<file path="src/rtl/xcvr_seq_pkg.sv">
// Shared definitions for the transceiver link sequencer: state encoding,
// default timing parameters, status bundle layout and small helpers.
package xcvr_seq_pkg;

    localparam int unsigned ST_W    = 3;
    localparam int unsigned TIMER_W = 32;
    localparam int unsigned RETRY_W = 4;
    localparam int unsigned STAT_W  = 16;
    localparam int unsigned SYNC_W  = 7;

    localparam int unsigned DEF_RST_HOLD      = 64;
    localparam int unsigned DEF_LTR_DWELL     = 5000;
    localparam int unsigned DEF_TIMEOUT       = 1000000;
    localparam int unsigned DEF_MAX_RETRY     = 4;
    localparam int unsigned DEF_LOSS_DEBOUNCE = 16;

    typedef enum logic [ST_W-1:0] {
        ST_IDLE     = 3'd0,
        ST_RESET    = 3'd1,
        ST_WAIT_CAL = 3'd2,
        ST_LTR      = 3'd3,
        ST_LTD      = 3'd4,
        ST_UP       = 3'd5,
        ST_FAIL     = 3'd6
    } seq_state_e;

    // Status inputs as seen after the synchroniser; first field is the MSB.
    typedef struct packed {
        logic lockedtodata;
        logic lockedtoref;
        logic reconfig_busy;
        logic rx_cal_busy;
        logic tx_cal_busy;
        logic rx_ready;
        logic tx_ready;
    } xcvr_status_t;

    function automatic logic [RETRY_W-1:0] retry_sat_inc(input logic [RETRY_W-1:0] v);
        return (v == '1) ? v : v + RETRY_W'(1);
    endfunction

endpackage

</file>
<file path="src/rtl/xcvr_sync2.sv">
// Two-flop synchroniser for quasi-static status bits crossing into CLK.
module xcvr_sync2 #(
    parameter int unsigned WIDTH = 1
) (
    input  logic             CLK,
    input  logic             nRST,
    input  logic [WIDTH-1:0] d_i,
    output logic [WIDTH-1:0] q_o
);

    logic [WIDTH-1:0] meta_q;
    logic [WIDTH-1:0] sync_q;

    always_ff @(posedge CLK or negedge nRST) begin
        if (!nRST) begin
            meta_q <= '0;
            sync_q <= '0;
        end else begin
            meta_q <= d_i;
            sync_q <= meta_q;
        end
    end

    assign q_o = sync_q;

endmodule

</file>
<file path="src/rtl/xcvr_link_sequencer.sv">
// Bring-up and recovery sequencer for one transceiver channel (reset, cal wait,
// CDR LTR->LTD walk, lock-loss monitor, bounded retry). XCVR_SEQ_STATS_EN adds lock_loss_cnt.
module xcvr_link_sequencer
    import xcvr_seq_pkg::*;
#(
    parameter int unsigned RST_HOLD      = DEF_RST_HOLD,
    parameter int unsigned LTR_DWELL     = DEF_LTR_DWELL,
    parameter int unsigned TIMEOUT       = DEF_TIMEOUT,
    parameter int unsigned MAX_RETRY     = DEF_MAX_RETRY,
    parameter int unsigned LOSS_DEBOUNCE = DEF_LOSS_DEBOUNCE
) (
    input  logic               CLK,
    input  logic               nRST,
    input  logic               start,
    input  logic               tx_ready,
    input  logic               rx_ready,
    input  logic               tx_cal_busy,
    input  logic               rx_cal_busy,
    input  logic               reconfig_busy,
    input  logic               rx_is_lockedtoref,
    input  logic               rx_is_lockedtodata,
    output logic               xcvr_reset,
    output logic               rx_set_locktoref,
    output logic               rx_set_locktodata,
    output logic               link_up,
    output logic               link_fail,
    output logic [RETRY_W-1:0] retry_cnt,
    output logic [ST_W-1:0]    seq_state
`ifdef XCVR_SEQ_STATS_EN
    ,
    output logic [STAT_W-1:0]  lock_loss_cnt
`endif
);

    localparam int unsigned DWELL_W = $clog2(LTR_DWELL + 1);
    localparam int unsigned LOSS_W  = $clog2(LOSS_DEBOUNCE + 1);

    xcvr_status_t status_raw;
    xcvr_status_t status_s;

    seq_state_e         state_q, state_d;
    logic [TIMER_W-1:0] timer_q, timer_d;
    logic [DWELL_W-1:0] dwell_q, dwell_d;
    logic [LOSS_W-1:0]  loss_q, loss_d;
    logic [RETRY_W-1:0] retry_q, retry_d;

    logic xcvr_reset_q, xcvr_reset_d;
    logic ltr_q, ltr_d;
    logic ltd_q, ltd_d;
    logic link_up_q, link_up_d;
    logic link_fail_q, link_fail_d;

    logic timed_out;
    logic cal_done;
    logic attempt_fail;

    assign status_raw = {rx_is_lockedtodata, rx_is_lockedtoref, reconfig_busy,
                         rx_cal_busy, tx_cal_busy, rx_ready, tx_ready};

    xcvr_sync2 #(
        .WIDTH (SYNC_W)
    ) u_status_sync (
        .CLK  (CLK),
        .nRST (nRST),
        .d_i  (status_raw),
        .q_o  (status_s)
    );

    assign timed_out = (timer_q == TIMER_W'(TIMEOUT - 1));
    assign cal_done  = !status_s.tx_cal_busy && !status_s.rx_cal_busy &&
                       !status_s.reconfig_busy && status_s.tx_ready;

    // Next-state and next-output decode; outputs follow the state being entered.
    always_comb begin
        state_d      = state_q;
        retry_d      = retry_q;
        dwell_d      = '0;
        loss_d       = '0;
        attempt_fail = 1'b0;

        if ((state_q != ST_IDLE) && !start) begin
            state_d = ST_IDLE;
            retry_d = '0;
        end else begin
            unique case (state_q)
                ST_IDLE: begin
                    if (start) state_d = ST_RESET;
                end
                ST_RESET: begin
                    if (timer_q == TIMER_W'(RST_HOLD - 1)) state_d = ST_WAIT_CAL;
                end
                ST_WAIT_CAL: begin
                    if (cal_done)       state_d = ST_LTR;
                    else if (timed_out) attempt_fail = 1'b1;
                end
                ST_LTR: begin
                    if (status_s.lockedtoref) dwell_d = dwell_q + DWELL_W'(1);
                    if (status_s.lockedtoref && (dwell_q == DWELL_W'(LTR_DWELL - 1)))
                        state_d = ST_LTD;
                    else if (timed_out)
                        attempt_fail = 1'b1;
                end
                ST_LTD: begin
                    if (status_s.lockedtodata && status_s.rx_ready) state_d = ST_UP;
                    else if (timed_out)                              attempt_fail = 1'b1;
                end
                ST_UP: begin
                    if (!status_s.lockedtodata) begin
                        loss_d = loss_q + LOSS_W'(1);
                        if (loss_q == LOSS_W'(LOSS_DEBOUNCE - 1)) attempt_fail = 1'b1;
                    end
                end
                ST_FAIL: begin
                    state_d = ST_FAIL;
                end
                default: begin
                    state_d = ST_IDLE;
                end
            endcase

            if (attempt_fail) begin
                retry_d = retry_sat_inc(retry_q);
                state_d = (retry_d == RETRY_W'(MAX_RETRY)) ? ST_FAIL : ST_RESET;
            end
            if (state_d == ST_UP) retry_d = '0;
        end

        // Timer and per-state counters restart on every state entry.
        if (state_d != state_q) begin
            timer_d = '0;
            dwell_d = '0;
            loss_d  = '0;
        end else begin
            timer_d = timer_q + TIMER_W'(1);
        end

        xcvr_reset_d = (state_d == ST_IDLE) || (state_d == ST_RESET) || (state_d == ST_FAIL);
        ltr_d        = (state_d == ST_LTR);
        ltd_d        = (state_d == ST_LTD) || (state_d == ST_UP);
        link_up_d    = (state_d == ST_UP);
        link_fail_d  = (state_d == ST_FAIL);
    end

    always_ff @(posedge CLK or negedge nRST) begin
        if (!nRST) begin
            state_q      <= ST_IDLE;
            timer_q      <= '0;
            dwell_q      <= '0;
            loss_q       <= '0;
            retry_q      <= '0;
            xcvr_reset_q <= 1'b1;
            ltr_q        <= 1'b0;
            ltd_q        <= 1'b0;
            link_up_q    <= 1'b0;
            link_fail_q  <= 1'b0;
        end else begin
            state_q      <= state_d;
            timer_q      <= timer_d;
            dwell_q      <= dwell_d;
            loss_q       <= loss_d;
            retry_q      <= retry_d;
            xcvr_reset_q <= xcvr_reset_d;
            ltr_q        <= ltr_d;
            ltd_q        <= ltd_d;
            link_up_q    <= link_up_d;
            link_fail_q  <= link_fail_d;
        end
    end

    assign xcvr_reset        = xcvr_reset_q;
    assign rx_set_locktoref  = ltr_q;
    assign rx_set_locktodata = ltd_q;
    assign link_up           = link_up_q;
    assign link_fail         = link_fail_q;
    assign retry_cnt         = retry_q;
    assign seq_state         = state_q;

`ifdef XCVR_SEQ_STATS_EN
    // Debounced lock-loss events; survives start toggling, cleared only by nRST.
    logic [STAT_W-1:0] loss_cnt_q;
    logic              loss_event;

    assign loss_event = start && (state_q == ST_UP) && !status_s.lockedtodata &&
                        (loss_q == LOSS_W'(LOSS_DEBOUNCE - 1));

    always_ff @(posedge CLK or negedge nRST) begin
        if (!nRST) begin
            loss_cnt_q <= '0;
        end else if (loss_event && (loss_cnt_q != '1)) begin
            loss_cnt_q <= loss_cnt_q + STAT_W'(1);
        end
    end

    assign lock_loss_cnt = loss_cnt_q;
`endif

endmodule

</file>
<file path="config.mk">
export PLATFORM = ihp-sg13g2
export DESIGN_NAME = xcvr_link_sequencer
export DESIGN_NICKNAME = d
export VERILOG_FILES = /design/src/rtl/xcvr_seq_pkg.sv /design/src/rtl/xcvr_sync2.sv /design/src/rtl/xcvr_link_sequencer.sv
export SDC_FILE = /design/constraint.sdc
export NUM_CORES = 1
export LEC_CHECK = 0
export BUFFER_PORTS_ARGS = -buffer_cell sg13g2_buf_2
export CORE_MARGIN = 20
export CORE_UTILIZATION = 60
export CTS_BUF_LIST = sg13g2_buf_2 sg13g2_buf_4 sg13g2_buf_8
export DETAILED_ROUTE_END_ITERATION = 8
export PLACE_DENSITY = 0.82
export SLEW_MARGIN = 20
export SYNTH_ARGS = -nofsm -noshare
export SYNTH_HDL_FRONTEND = slang
export SYNTH_SLANG_ARGS = --single-unit
</file>
<file path="constraint.sdc">
create_clock -name CLK -period 2.3 [get_ports CLK]
set_clock_uncertainty 0.05 [all_clocks]
set_input_delay 0.46 -clock CLK [delete_from_list [all_inputs] [get_ports CLK]]
set_output_delay 0.46 -clock CLK [all_outputs]
set_load 0.05 [all_outputs]
</file>
---- Yosys cells after proc, flatten, opt, wreduce, memory -nomap -nowiden ----
Cells that the tools add are included.
word-level totals
  logic and storage cells ................. 83
  output and inout port bits .............. 12
  register bits after elaboration ......... 76
cells by class
  mux-type cells .......................... 31
  reduce and logical (&&, ||, !) cells .... 17
  equality and inequality tests ........... 19
  add/subtract/negate cells ............... 4
operator list
  cell                                              count
  two-way mux 13 bit                                4
  adder 32 x 1 -> 32 bit (second input constant)    1
  == test 32 x 20 -> 1 bit (second input constant)  1
  == test 32 x 6 -> 1 bit (second input constant)   1
  two-way mux 32 bit                                1
  two-way mux 3 bit                                 9
  == test 3 bit (second input constant)             7
  case mux 3 bit (7 select lines)                   1
  two-way mux 5 bit                                 4
  two-way mux 4 bit                                 4
  adder 13 x 1 -> 13 bit (second input constant)    1
  == test 13 bit (second input constant)            1
  == test 3 x 2 -> 1 bit (second input constant)    3
  two-way mux 1 bit                                 7
  == test 3 x 1 -> 1 bit (second input constant)    2
  logical AND 1 bit                                 6
  zero test 3 bit                                   2
  nonzero test 3 bit                                2
  adder 5 x 1 -> 5 bit (second input constant)      1
  == test 5 x 4 -> 1 bit (second input constant)    1
  adder 4 x 1 -> 4 bit (second input constant)      1
  == test 4 x 3 -> 1 bit (second input constant)    1
  == test 4 bit (second input constant)             1
  zero test 1 bit                                   4
  3 further kinds                                   5

---- Depth between registers and ports, before layout ----
Gate-level depths: netlist of run 1.
  depth in word-level cells ............... 13
  depth in mapped cells ................... 11
  mapped depth without buffers ............ 8

---- Cells and area by module ----
A second synthesis of run 1 with hierarchy kept.
unflattened totals
  cell total of the unflattened synthesis .. 367
  area, all modules ....................... 7001.8 um^2
by module, submodules not included
  module               cells each  times used  area each (um^2)
  xcvr_link_sequencer  353         1           6315.9
  xcvr_sync2           14          1           685.8

---- Worst setup path before layout of run 1 ----
No wires, ideal clock.
  path kind ............................... register to register
  from .................................... register state_q[0], in the netlist seq_state[0]
  to ...................................... register dwell_q[10]
  required time ........................... 2.113 ns
  setup slack ............................. 0.583 ns
  path buffers ............................ 3
  arrival time ............................ 1.530 ns
  cell stages (with the launch flop) ...... 12
  path through ............................ dfrbpq_1 -> buf_2 -> nand2_1 -> nor2_1 -> o21ai_1 -> a21oi_1 -> nor4_2 -> nor3_1 -> o21ai_1 -> buf_8 -> buf_16 -> nor4_2
between the ends
  cells in the longest elaborated chain, start to end .. 8
  elaborated cells on any way between the ends .. 24
  those cells by class .................... eq/ne (7); mux (14); reduce/logical (3)
ends and longest elaborated chain
  element                                                  line                        text
  start, declared                                          xcvr_link_sequencer.sv:41   seq_state_e state_q, state_d;
  start signal, assigned                                   xcvr_link_sequencer.sv:157  state_q <= state_d;
  == test 3 bit or == test 3 x 2 -> 1 bit (tied branches)  xcvr_link_sequencer.sv:85   unique case (state_q)
  case mux 1 bit (4 select lines)                          xcvr_link_sequencer.sv:85
  two-way mux 1 bit                                        xcvr_link_sequencer.sv:81   if ((state_q != ST_IDLE) && !start) begin
  two-way mux 3 bit                                        xcvr_link_sequencer.sv:121  if (attempt_fail) begin
  two-way mux 3 bit (2 in a row)                           xcvr_link_sequencer.sv:81
  != test 3 bit                                            xcvr_link_sequencer.sv:129  if (state_d != state_q) begin
  two-way mux 13 bit *                                     xcvr_link_sequencer.sv:129
  net dwell_d[10]                                          xcvr_link_sequencer.sv:43   logic [DWELL_W-1:0] dwell_q, dwell_d;
  end signal, assigned                                     xcvr_link_sequencer.sv:159  dwell_q <= dwell_d;
  end, declared                                            xcvr_link_sequencer.sv:43
The timed path passes the listed nets; every way through them passes the cells marked *. The select of a mux whose other input is x is not followed.
A chain may end at the register's enable or synchronous reset.

---- Final worst setup path of run 1 ----
  from .................................... register dwell_q[10]
  to ...................................... register timer_q[3]
between the ends
  cells in the longest elaborated chain, start to end .. 10
  elaborated cells on any way between the ends .. 12
  those cells by class .................... eq/ne (2); mux (9); reduce/logical (1)
ends and longest elaborated chain
  element                           line                        text
  == test 13 bit *                  xcvr_link_sequencer.sv:98   if (status_s.lockedtoref && (dwell_q == DWELL_W'(LTR_DWELL - 1)))
  logical AND 1 bit *               xcvr_link_sequencer.sv:98
  two-way mux 1 bit                 xcvr_link_sequencer.sv:98
  case mux 1 bit (4 select lines)   xcvr_link_sequencer.sv:85
  two-way mux 1 bit                 xcvr_link_sequencer.sv:81
  two-way mux 3 bit *               xcvr_link_sequencer.sv:121
  two-way mux 3 bit * (2 in a row)  xcvr_link_sequencer.sv:81
  != test 3 bit *                   xcvr_link_sequencer.sv:129
  two-way mux 32 bit *              xcvr_link_sequencer.sv:129
  net timer_d[3]                    xcvr_link_sequencer.sv:42   logic [TIMER_W-1:0] timer_q, timer_d;
  end signal, assigned              xcvr_link_sequencer.sv:158  timer_q <= timer_d;
  end, declared                     xcvr_link_sequencer.sv:42
Marks and branches as above.

==> flow_metrics.tcl, run 1 <==
set metrics [dict create \
    run_status "finished with violations" \
    violated_checks "fanout limit" \
    layout.cells.most_common "sg13g2_dfrbpq_1" \
    grt_first_pass_wirelength_microns 17400 \
    synth_comb_area_leader "simple AND/OR/NAND/NOR gates" \
    yosys.area_share.xor_xnor 0.0988 \
    port_buffer_cells 21 \
    mappedNetlistNets 375 \
    tritoncts_clock_tree "built" \
    seq_area_frac_synth 0.539 \
    ant_nets 0 \
    startpoint_type "register" \
    grt_max_degree 17 \
    hold_class "reg2reg" \
    fp-row-count 27 \
    post_route_cells_drive_above_1_share 0.143 \
    nNetsFinal 442 \
    syn_area_sq_um 6910 \
    max_cap_viol_count 0 \
    multi_input_comb_area_sq_um 2900 \
    hp-start "u_status_sync.meta_q[6]" \
    final.hold.worst_slack_ns 0.143 \
    netSwitchingPower_uw 769 \
    final_period_minus_worst_setup_slack_ns 2.13 \
    initial_antenna_violation_count 0 \
    total_leakage_power_uw 0.252 \
    synth_cells 365 \
    detail_route.first_pass.iterations 4 \
    worstPathMaxFanout 8 \
    worst_slew_pin_slew_ns 0.276 \
    ff_latch_count_synth 76 \
    detailedRoute.firstIterationViolations 153 \
    number_of_max_fanout_violations_in_the_final_report 1 \
    grt_overflow 0 \
    post-route-period-util 0.926 \
    critPathCaptureType "register" \
    tap_cells 0 \
    rsz0062_at_grt "false" \
    gp_routability_congestion 0.490 \
    layout.area.seq_sq_um 3720 \
    timing.rr.end "timer_q[3]" \
    die_w_microns 147 \
    synth_simple_gate_area_frac 0.275 \
    numClockSinks 76 \
    areaGrowthSynthToFinish_pct 9.72 \
    finalSetupTns_ns 0 \
    worst_hold_path_cell_count 0 \
    clk_pin_slew_ns 0.03 \
    wl_per_cell_microns 24.5 \
    setup_violations 0 \
    cts_root_buffer "sg13g2_buf_4" \
    core-area_sq_um 10900 \
    critical_path_arrival_ns 2.29 \
    placedCellCount 411 \
    yosys_warnings 1 \
    dpl.hpwl_microns 8110 \
    metal2Wirelength_microns 5760 \
    post_layout_nonfiller_instances 434 \
    timing.slew.headroom 0.890 \
    worstHoldEndpoint "u_status_sync.q_o[6]" \
    p_comb_frac 0.171 \
    wirelength_microns 10600 \
    layout_common_cells "sg13g2_dfrbpq_1 (76), sg13g2_nor3_1 (45), sg13g2_buf_1 (37)" \
    gr-usage-all-layers 0.0699 \
    power_frac_seq 0.569 \
    drt_drc_violations_left 0 \
    floorplan.die_area_sq_um 21700 \
    reg2reg_path_depth 11 \
    yosys-mux-area-fraction 0.00263 \
    reg2reg_slack_ns 0.17 \
    syn_area_per_cell_sq_um 18.9 \
    synth_top_flop_cell "sg13g2_dfrbpq_1" \
    cts_inserted_buffers 17 \
    report.final.hold_viol_count 0 \
    switching_share 0.231 \
    critical_path_required_ns 2.46 \
    dr_total_vias 2879 \
    clk_latency_ns 0.33 \
    synth_compound_area_frac 0.0420 \
    synth_cell_type_count 35 \
    antenna_cells 0 \
    initial_core_util 0.632 \
    timing_max_transition_violations_final 0 \
    io_pins 22 \
    cts_htree_levels 4 \
    metal4WireLength_microns 439 \
    power_frac_clock 0.260 \
    routed_metal3_length_microns 4430 \
    avgViaCountPerCell 6.63 \
    cts.path.max_buffers 2 \
    number_of_global_route_vias_before_repair 2917 \
    power_report.internal_total_uw 2560 \
    timing.fmax_mhz 470 \
    power.density_nw_per_um2 439 \
    floorplan.die.height_microns 147 \
    final.fill_count 491 \
    vdd_ir_drop_max_uv 5870 \
    critical_r2r_launch "dwell_q[10]" \
    worstSetupPathType "reg2reg" \
    ctsHoldBuffers 0 \
]
what timing repair did:
action / CTS / global route
resized for setup: 0 / 2
endpoints found under the setup margin: 0 / 38
setup buffers: 0 / 2
endpoints found under the hold margin: 0 / 0
flip-flops by register name, indices dropped and copies added, names as in the netlist, 3 cells and up:
name,flops
timer_q,32
dwell_q,13
u_status_sync.meta_q,7
u_status_sync.q_o,7
loss_q,5
retry_cnt,4
seq_state,3
final cells by class:
type,count,area share
multi-input cells,267,0.383
flip-flops and latches,76,0.491
inverters,9,0.00647
repair buffers,61,0.0649
clock inverters,4,0.00287
clock buffers,17,0.0517
power groups by stage:
stage / clock, uW / combinational [uW] / sequential (uW)
finish: 866 / 568 / 1890
global route: 934 / 618 / 1890
CTS: 881 / 554 / 1890
detailed placement: 0 / 552 / 1910
global placement: 0 / 537 / 1910
floorplan: 0 / 504 / 1930
through the flow:
stage	setup WS, ns	power [uW]	utilization	area [sq um]
6_report	0.171	3330	0.694	7580
5_1_grt	0.000485	3450	0.694	7580
4_1_cts	0.00595	3330	0.691	7550
3_5_place_dp	0.0305	2460	0.653	7140
3_3_place_gp	0.164	2440	0.653	7140
2_1_floorplan	0.583	2440	-	6910
critical path: stages (launching register included):
cell and delay, ns:
sg13g2_dfrbpq_1 0.21, sg13g2_nor4_1 0.21, sg13g2_nand4_1 0.28, sg13g2_o21ai_1 0.15, sg13g2_buf_2 0.13, sg13g2_a21oi_2 0.11, sg13g2_nor4_2 0.17, sg13g2_nor3_1 0.07
sg13g2_o21ai_1 0.15, sg13g2_buf_1 0.20, sg13g2_buf_1 0.20, sg13g2_nor3_1 0.08
cell families after synthesis:
| logic type | after synthesis |
|---|---|
| DFF | 76 |
| muxes | 1 |
| AOI/OAI and AO/OA | 29 |
| xor gates and xnor gates | 47 |
| buffers and inverters | 22 |
| and+or+nand+nor | 190 |
how the worst max path moves through the flow:
| stage | start | to | cells after the start |
|---|---|---|---|
| 6_report | dwell_q[10] | timer_q[3] | 11 |
| 5_1_grt | dwell_q[11] | timer_q[3] | 11 |
| 4_1_cts | dwell_q[10] | timer_q[3] | 10 |
| 3_5_place_dp | dwell_q[10] | timer_q[17] | 10 |
| 3_3_place_gp | dwell_q[0] | timer_q[1] | 10 |
| 2_1_floorplan | seq_state[0] | dwell_q[10] | 11 |
metal layers:
metal / vias to the layer above / share of wire / global-route usage
Metal3: 83 / 0.42 / 0.108
Metal1: 1491 / - / -
Metal4: 2 / 0.041 / 0.00193
Metal5: - / 0.000094 / 0
Metal2: 1303 / 0.54 / 0.179
synthesized netlist by cell type, types with 5 or more instances:
cell type	instances	area, sq um
sg13g2_and4_1	6	87.1
sg13g2_buf_8	5	118
sg13g2_xnor2_1	16	232
sg13g2_and2_1	9	81.6
sg13g2_nor4_2	11	240
sg13g2_nor4_1	13	142
sg13g2_nand2_1	28	203
sg13g2_o21ai_1	8	72.6
sg13g2_inv_1	9	49.0
sg13g2_nand3_1	18	163
sg13g2_a21oi_1	15	136
sg13g2_nor3_1	45	408
sg13g2_dfrbpq_1	76	3720
sg13g2_nand4_1	11	120
sg13g2_xor2_1	31	450
sg13g2_nor2b_1	7	63.5
sg13g2_nor2_1	20	145
sg13g2_nand2b_1	6	54.4
(Power assumes the default switching activity.)
==> run 2: changes to the inputs <==
--- a/config.mk
+++ b/config.mk
@@ -5,12 +5,13 @@
 export SDC_FILE = /design/constraint.sdc
 export NUM_CORES = 1
 export LEC_CHECK = 0
-export BUFFER_PORTS_ARGS = -buffer_cell sg13g2_buf_2
 export CORE_MARGIN = 20
-export CORE_UTILIZATION = 60
+export CORE_UTILIZATION = 43
 export CTS_BUF_LIST = sg13g2_buf_2 sg13g2_buf_4 sg13g2_buf_8
 export DETAILED_ROUTE_END_ITERATION = 8
-export PLACE_DENSITY = 0.82
+export DONT_BUFFER_PORTS = 1
+export HOLD_SLACK_MARGIN = 0.03
+export PLACE_DENSITY = 0.6
 export SLEW_MARGIN = 20
 export SYNTH_ARGS = -nofsm -noshare
 export SYNTH_HDL_FRONTEND = slang
==> run 2 against run 1 <==
Compared with the run above: the run still ends with fanout limit unresolved; utilization fell by 21 points; sequential share of layout area rose by 1.8 points; clock-buffer cell count did not move; register-to-register slack improved by 0.03 ns; wire length fell by 3.0%; first-iteration DRC count fell by 21%; die area rose by 28%; maximum frequency rose by 1.4%; final area fell by 3.5%; critical path depth did not move; critical path type unchanged.
==> flow_metrics.tcl, run 2 (same netlist as run 1, synthesis figures left out) <==
set metrics [dict create \
    power_frac_seq 0.580 \
    areaGrowthSynthToFinish_pct 5.91 \
    layout.cells.most_common "sg13g2_dfrbpq_1" \
    clk_pin_slew_ns 0.03 \
    grt_overflow 0 \
    layout.area.seq_sq_um 3720 \
    place_area_sq_um 6890 \
    post-route-period-util 0.913 \
    numClockSinks 76 \
    vdd_ir_drop_max_uv 4160 \
    floorplan.die_area_sq_um 27800 \
    wirelength_microns 10300 \
    multi_input_comb_area_sq_um 2890 \
    final.hold.worst_slack_ns 0.108 \
    worstPathMaxFanout 8 \
    gp_routability_congestion 0.491 \
    drt_drc_violations_left 0 \
    gr-usage-all-layers 0.0522 \
    timing.rr.end "timer_q[29]" \
    cts.path.max_buffers 2 \
    power_frac_clock 0.263 \
    netSwitchingPower_uw 741 \
    nNetsFinal 413 \
    post_route_cells_drive_above_1_share 0.0938 \
    hp-start "reconfig_busy" \
    timing.fmax_mhz 476 \
    tritoncts_clock_tree "built" \
    ant_nets 0 \
    reg2reg_slack_ns 0.20 \
    p_comb_frac 0.157 \
    setup_violations 0 \
    worst_slew_pin_slew_ns 0.343 \
    timing_max_transition_violations_final 0 \
    port_buffer_cells 0 \
    violated_checks "fanout limit" \
    finalSetupTns_ns 0 \
    cts_htree_levels 4 \
    worstSetupPathType "reg2reg" \
    critical_path_arrival_ns 2.24 \
    layout_common_cells "sg13g2_dfrbpq_1 (76), sg13g2_nor3_1 (45), sg13g2_xor2_1 (31), sg13g2_buf_1 (31), sg13g2_nand2_1 (28)" \
    largest_register_ffs 32 \
    critical_path_required_ns 2.44 \
    power_report.internal_total_uw 2540 \
    detail_route.first_pass.iterations 4 \
    total_leakage_power_uw 0.532 \
    startpoint_type "register" \
    critPathCaptureType "register" \
    power.density_nw_per_um2 449 \
    final_period_minus_worst_setup_slack_ns 2.10 \
    hold_class "in2reg" \
    dr_total_vias 2655 \
    cts_root_buffer "sg13g2_buf_4" \
    tap_cells 0 \
    report.final.hold_viol_count 0 \
    worst_hold_path_cell_count 0 \
    grt_first_pass_wirelength_microns 17100 \
    number_of_global_route_vias_before_repair 2762 \
    dpl.hpwl_microns 7450 \
    worstHoldEndpoint "u_status_sync.meta_q[4]" \
    grt_max_degree 77 \
    critical_r2r_launch "dwell_q[0]" \
    detailedRoute.firstIterationViolations 121 \
    floorplan.die.height_microns 167 \
    reg_top3 "timer_q (32), dwell_q (13)" \
    final.fill_count 860 \
    core-area_sq_um 15300 \
    die_w_microns 167 \
    register_with_the_most_flip_flops "timer_q" \
    number_of_max_fanout_violations_in_the_final_report 1 \
    reg2reg_path_depth 11 \
    fp-row-count 32 \
    postLayoutCellArea_sq_um 7310 \
    avgViaCountPerCell 6.56 \
    initial_antenna_violation_count 0 \
    switching_share 0.226 \
    timing.slew.headroom 0.863 \
    cts_inserted_buffers 17 \
    initial_core_util 0.452 \
    io_pins 22 \
    clk_latency_ns 0.33 \
    antenna_cells 0 \
    wl_per_cell_microns 25.5 \
    max_cap_viol_count 0 \
    total_power_uw 3280 \
    run_status "finished with violations" \
]
run 2: cell count changes in the layout (fill, tap and decap cells not counted), sizes merged:
cell / before / now
buf: 78 / 49
run 2: power by group through the flow:
stage / registers, uW / logic [uW] / clock network, uW
4_1_cts: 1900 / 513 / 887
3_5_place_dp: 1920 / 511 / 0
6_report: 1900 / 516 / 862
5_1_grt: 1900 / 575 / 938
2_1_floorplan: 1930 / 504 / 0
3_3_place_gp: 1920 / 503 / 0
run 2: final cells by class:
cell class | instances | share of cell area
clock buffers | 17 | 0.0536
multi-input cells | 267 | 0.396
clock inverters | 4 | 0.00298
repair buffers | 32 | 0.0320
inverters | 9 | 0.00670
flip-flops and latches | 76 | 0.509
run 2: layer usage:
metal	wire (microns)	global-route usage	share of wire
Metal4	93	0	0.0090
Metal5	0	0	0
Metal2	5570	0.126	0.54
Metal3	4650	0.0865	0.45
run 2: repair_timing:
action,CTS,global route
setup endpoints to repair,0,31
hold buffers,0,0
setup buffers,0,1
resized for setup,0,1
hold endpoints to repair,0,0
run 2: critical path, cell delays in order, from the launching register on:
cell and delay [ns]:
sg13g2_dfrbpq_1 0.23, sg13g2_and3_2 0.20, sg13g2_nand4_1 0.21, sg13g2_o21ai_1 0.15, sg13g2_buf_2 0.13, sg13g2_a21o_2 0.15
sg13g2_nand2_2 0.13, sg13g2_o21ai_1 0.13, sg13g2_o21ai_1 0.10, sg13g2_buf_1 0.18, sg13g2_buf_1 0.17, sg13g2_nor3_1 0.14
run 2: worst max-delay path by stage:
stage                 startpoint           to  slack [ns]  depth (start not counted)
floorplan           seq_state[0]  dwell_q[10]        0.58                         11
global placement      dwell_q[0]  timer_q[18]        0.24                         10
detailed placement    dwell_q[0]  timer_q[19]        0.09                         10
CTS                   dwell_q[0]  timer_q[19]        0.08                         10
global route          dwell_q[0]  timer_q[19]      -0.002                         11
finish                dwell_q[0]  timer_q[29]        0.20                         11
run 2: metrics by stage:
step	setup slack [ns]	util	instances
after floorplan	0.583	-	365
after global placement	0.237	0.451	383
after detailed placement	0.0878	0.451	383
after CTS	0.0783	0.478	404
after global routing	-0.00200	0.479	405
final	0.200	0.479	405
==> run 3: changes to the inputs <==
--- a/config.mk
+++ b/config.mk
@@ -12,6 +12,7 @@
 export DONT_BUFFER_PORTS = 1
 export HOLD_SLACK_MARGIN = 0.03
 export PLACE_DENSITY = 0.6
+export RECOVER_POWER = 25
 export SLEW_MARGIN = 20
 export SYNTH_ARGS = -nofsm -noshare
 export SYNTH_HDL_FRONTEND = slang
==> constraint.sdc (replaced) <==
create_clock -name CLK -period 2.05 [get_ports CLK]
set_clock_uncertainty 0.05 [all_clocks]
set_input_delay 0.41 -clock CLK [delete_from_list [all_inputs] [get_ports CLK]]
set_output_delay 0.41 -clock CLK [all_outputs]
set_load 0.05 [all_outputs]
==> run 3 against run 2 <==
Compared with the run above: the run still ends with fanout limit unresolved; register-to-register slack got worse by 0.06 ns; final cell count increased by 4.7%; largest cell class unchanged; final area increased by 4.6%; worst hold slack improved by 0.020 ns; clock power increased by 15%; die area unchanged; worst setup slack got worse by 0.058 ns; largest power group unchanged; highest routed layer is now Metal5.
==> flow_metrics.tcl, run 3 (same netlist as run 1, synthesis figures left out) <==
set metrics [dict create \
    initial_core_util 0.452 \
    nNetsFinal 432 \
    avgViaCountPerCell 6.38 \
    violated_checks "fanout limit" \
    timing.rr.end "timer_q[17]" \
    gr-usage-all-layers 0.0532 \
    critical_path_arrival_ns 2.07 \
    floorplan.die_area_sq_um 27800 \
    post_layout_nonfiller_instances 424 \
    number_of_global_route_vias_before_repair 2808 \
    die_w_microns 167 \
    worstPathMaxFanout 8 \
    setup_violations 0 \
    cts.path.max_buffers 2 \
    reg_top3 "timer_q (32), dwell_q (13)" \
    groute.layer.metal4.usage 0 \
    areaGrowthSynthToFinish_pct 10.8 \
    cts_inserted_buffers 17 \
    clk_latency_ns 0.33 \
    finalSetupTns_ns 0 \
    register_with_the_most_flip_flops "timer_q" \
    gp_routability_congestion 0.489 \
    critical_path_required_ns 2.21 \
    io_pins 22 \
    port_buffer_cells 0 \
    clk_pin_slew_ns 0.03 \
    number_of_max_fanout_violations_in_the_final_report 1 \
    cts_root_buffer "sg13g2_buf_4" \
    reg2reg_path_depth 12 \
    tritoncts_clock_tree "built" \
    initial_antenna_violation_count 0 \
    wirelength_microns 10500 \
    core-area_sq_um 15300 \
    cts_htree_levels 4 \
    critPathCaptureType "register" \
    worst_slew_pin_slew_ns 0.290 \
    post_route_cells_drive_above_1_share 0.120 \
    power.density_nw_per_um2 505 \
    timing_max_transition_violations_final 0 \
    final.fill_count 867 \
    grt_first_pass_wirelength_microns 17200 \
    vdd_ir_drop_max_uv 7960 \
    dpl.hpwl_microns 7400 \
    grt_overflow 0 \
    placedCellCount 393 \
    grtUsagemetal3 0.0886 \
    detail_route.first_pass.iterations 4 \
    floorplan.die.height_microns 167 \
    dr_total_vias 2705 \
    max_cap_viol_count 0 \
    report.final.hold_viol_count 0 \
    busiest_metal_layer_after_global_routing "Metal2" \
    layout.cells.most_common "sg13g2_dfrbpq_1" \
    hold_class "in2async" \
    reg2reg_slack_ns 0.14 \
    antenna_cells 0 \
    timing.slew.headroom 0.884 \
    rsz0062_at_grt "false" \
    final_period_minus_worst_setup_slack_ns 1.91 \
    post-route-period-util 0.931 \
    ant_nets 0 \
    multi_input_comb_area_sq_um 2890 \
    wl_per_cell_microns 24.8 \
    run_status "finished with violations" \
    layout_common_cells "sg13g2_dfrbpq_1 (76), sg13g2_nor3_1 (45), sg13g2_xor2_1 (31)" \
    timing.fmax_mhz 524 \
    worstSetupPathType "reg2reg" \
    drt_drc_violations_left 0 \
    tap_cells 0 \
    critical_r2r_launch "dwell_q[0]" \
    grt_max_degree 77 \
    largest_register_ffs 32 \
    fp-row-count 32 \
    numClockSinks 76 \
    layout.area.seq_sq_um 3720 \
    detailedRoute.firstIterationViolations 140 \
    total_leakage_power_uw 0.514 \
    grt_use_metal2 0.128 \
    startpoint_type "register" \
]
## run 3: critical path, stage by stage, from the launching register on
cell	delay, ns
sg13g2_dfrbpq_1	0.23
sg13g2_and3_2	0.20
sg13g2_nand4_1	0.16
sg13g2_o21ai_1	0.13
sg13g2_buf_2	0.12
sg13g2_a21oi_1	0.15
sg13g2_nor4_2	0.19
sg13g2_nor3_1	0.08
sg13g2_o21ai_1	0.13
sg13g2_buf_8	0.12
sg13g2_buf_8	0.08
sg13g2_buf_2	0.11
sg13g2_nor3_1	0.06
## run 3: through the flow
step                utilization  power (uW)  worst slack (ns)  hold slack (ns)  area [sq um]
finish                    0.501        3870             0.142            0.128          7650
global route              0.501        4000           0.00185            0.114          7650
CTS                       0.491        3880           0.00547           0.0342          7500
detailed placement        0.464        2880            0.0101            0.135          7090
global placement          0.464        2880            0.0618            0.134          7090
floorplan                     -        2740             0.333            0.134          6910
## run 3: per-layer routing
metal | up-vias | routed length [microns]
Metal5 | - | 32
Metal1 | 1466 | -
Metal3 | 22 | 4880
Metal4 | 4 | 99
Metal2 | 1213 | 5490
## run 3: what timing repair did
| action | in CTS | in global routing |
|---|---|---|
| setup buffers | 0 | 3 |
| endpoints found under the setup margin | 0 | 46 |
| resized for setup | 0 | 1 |
| hold buffers | 0 | 7 |
| endpoints found under the hold margin | 0 | 7 |
## run 3: power breakdown
part	internal, uW	total [uW]	switching, uW
clock	593	988	394
combinational	314	749	435
sequential	2090	2130	42.7
total	2990	3870	872
## run 3: final cells by class
type / instances / area share
clock buffer: 17 / 0.0512
clock inverter: 4 / 0.00285
inverter: 9 / 0.00640
multi-input combinational: 267 / 0.378
sequential: 76 / 0.487
timing repair buffer: 51 / 0.0747
## run 3: worst max-delay path by stage
| stage | from | end | depth (start not counted) |
|---|---|---|---|
| 3_5_place_dp | dwell_q[0] | timer_q[6] | 10 |
| 3_3_place_gp | dwell_q[0] | timer_q[18] | 11 |
| 2_1_floorplan | seq_state[0] | dwell_q[10] | 11 |
| 4_1_cts | dwell_q[0] | timer_q[0] | 10 |
| 5_1_grt | timer_q[20] | timer_q[15] | 11 |
| 6_report | dwell_q[0] | timer_q[17] | 12 |
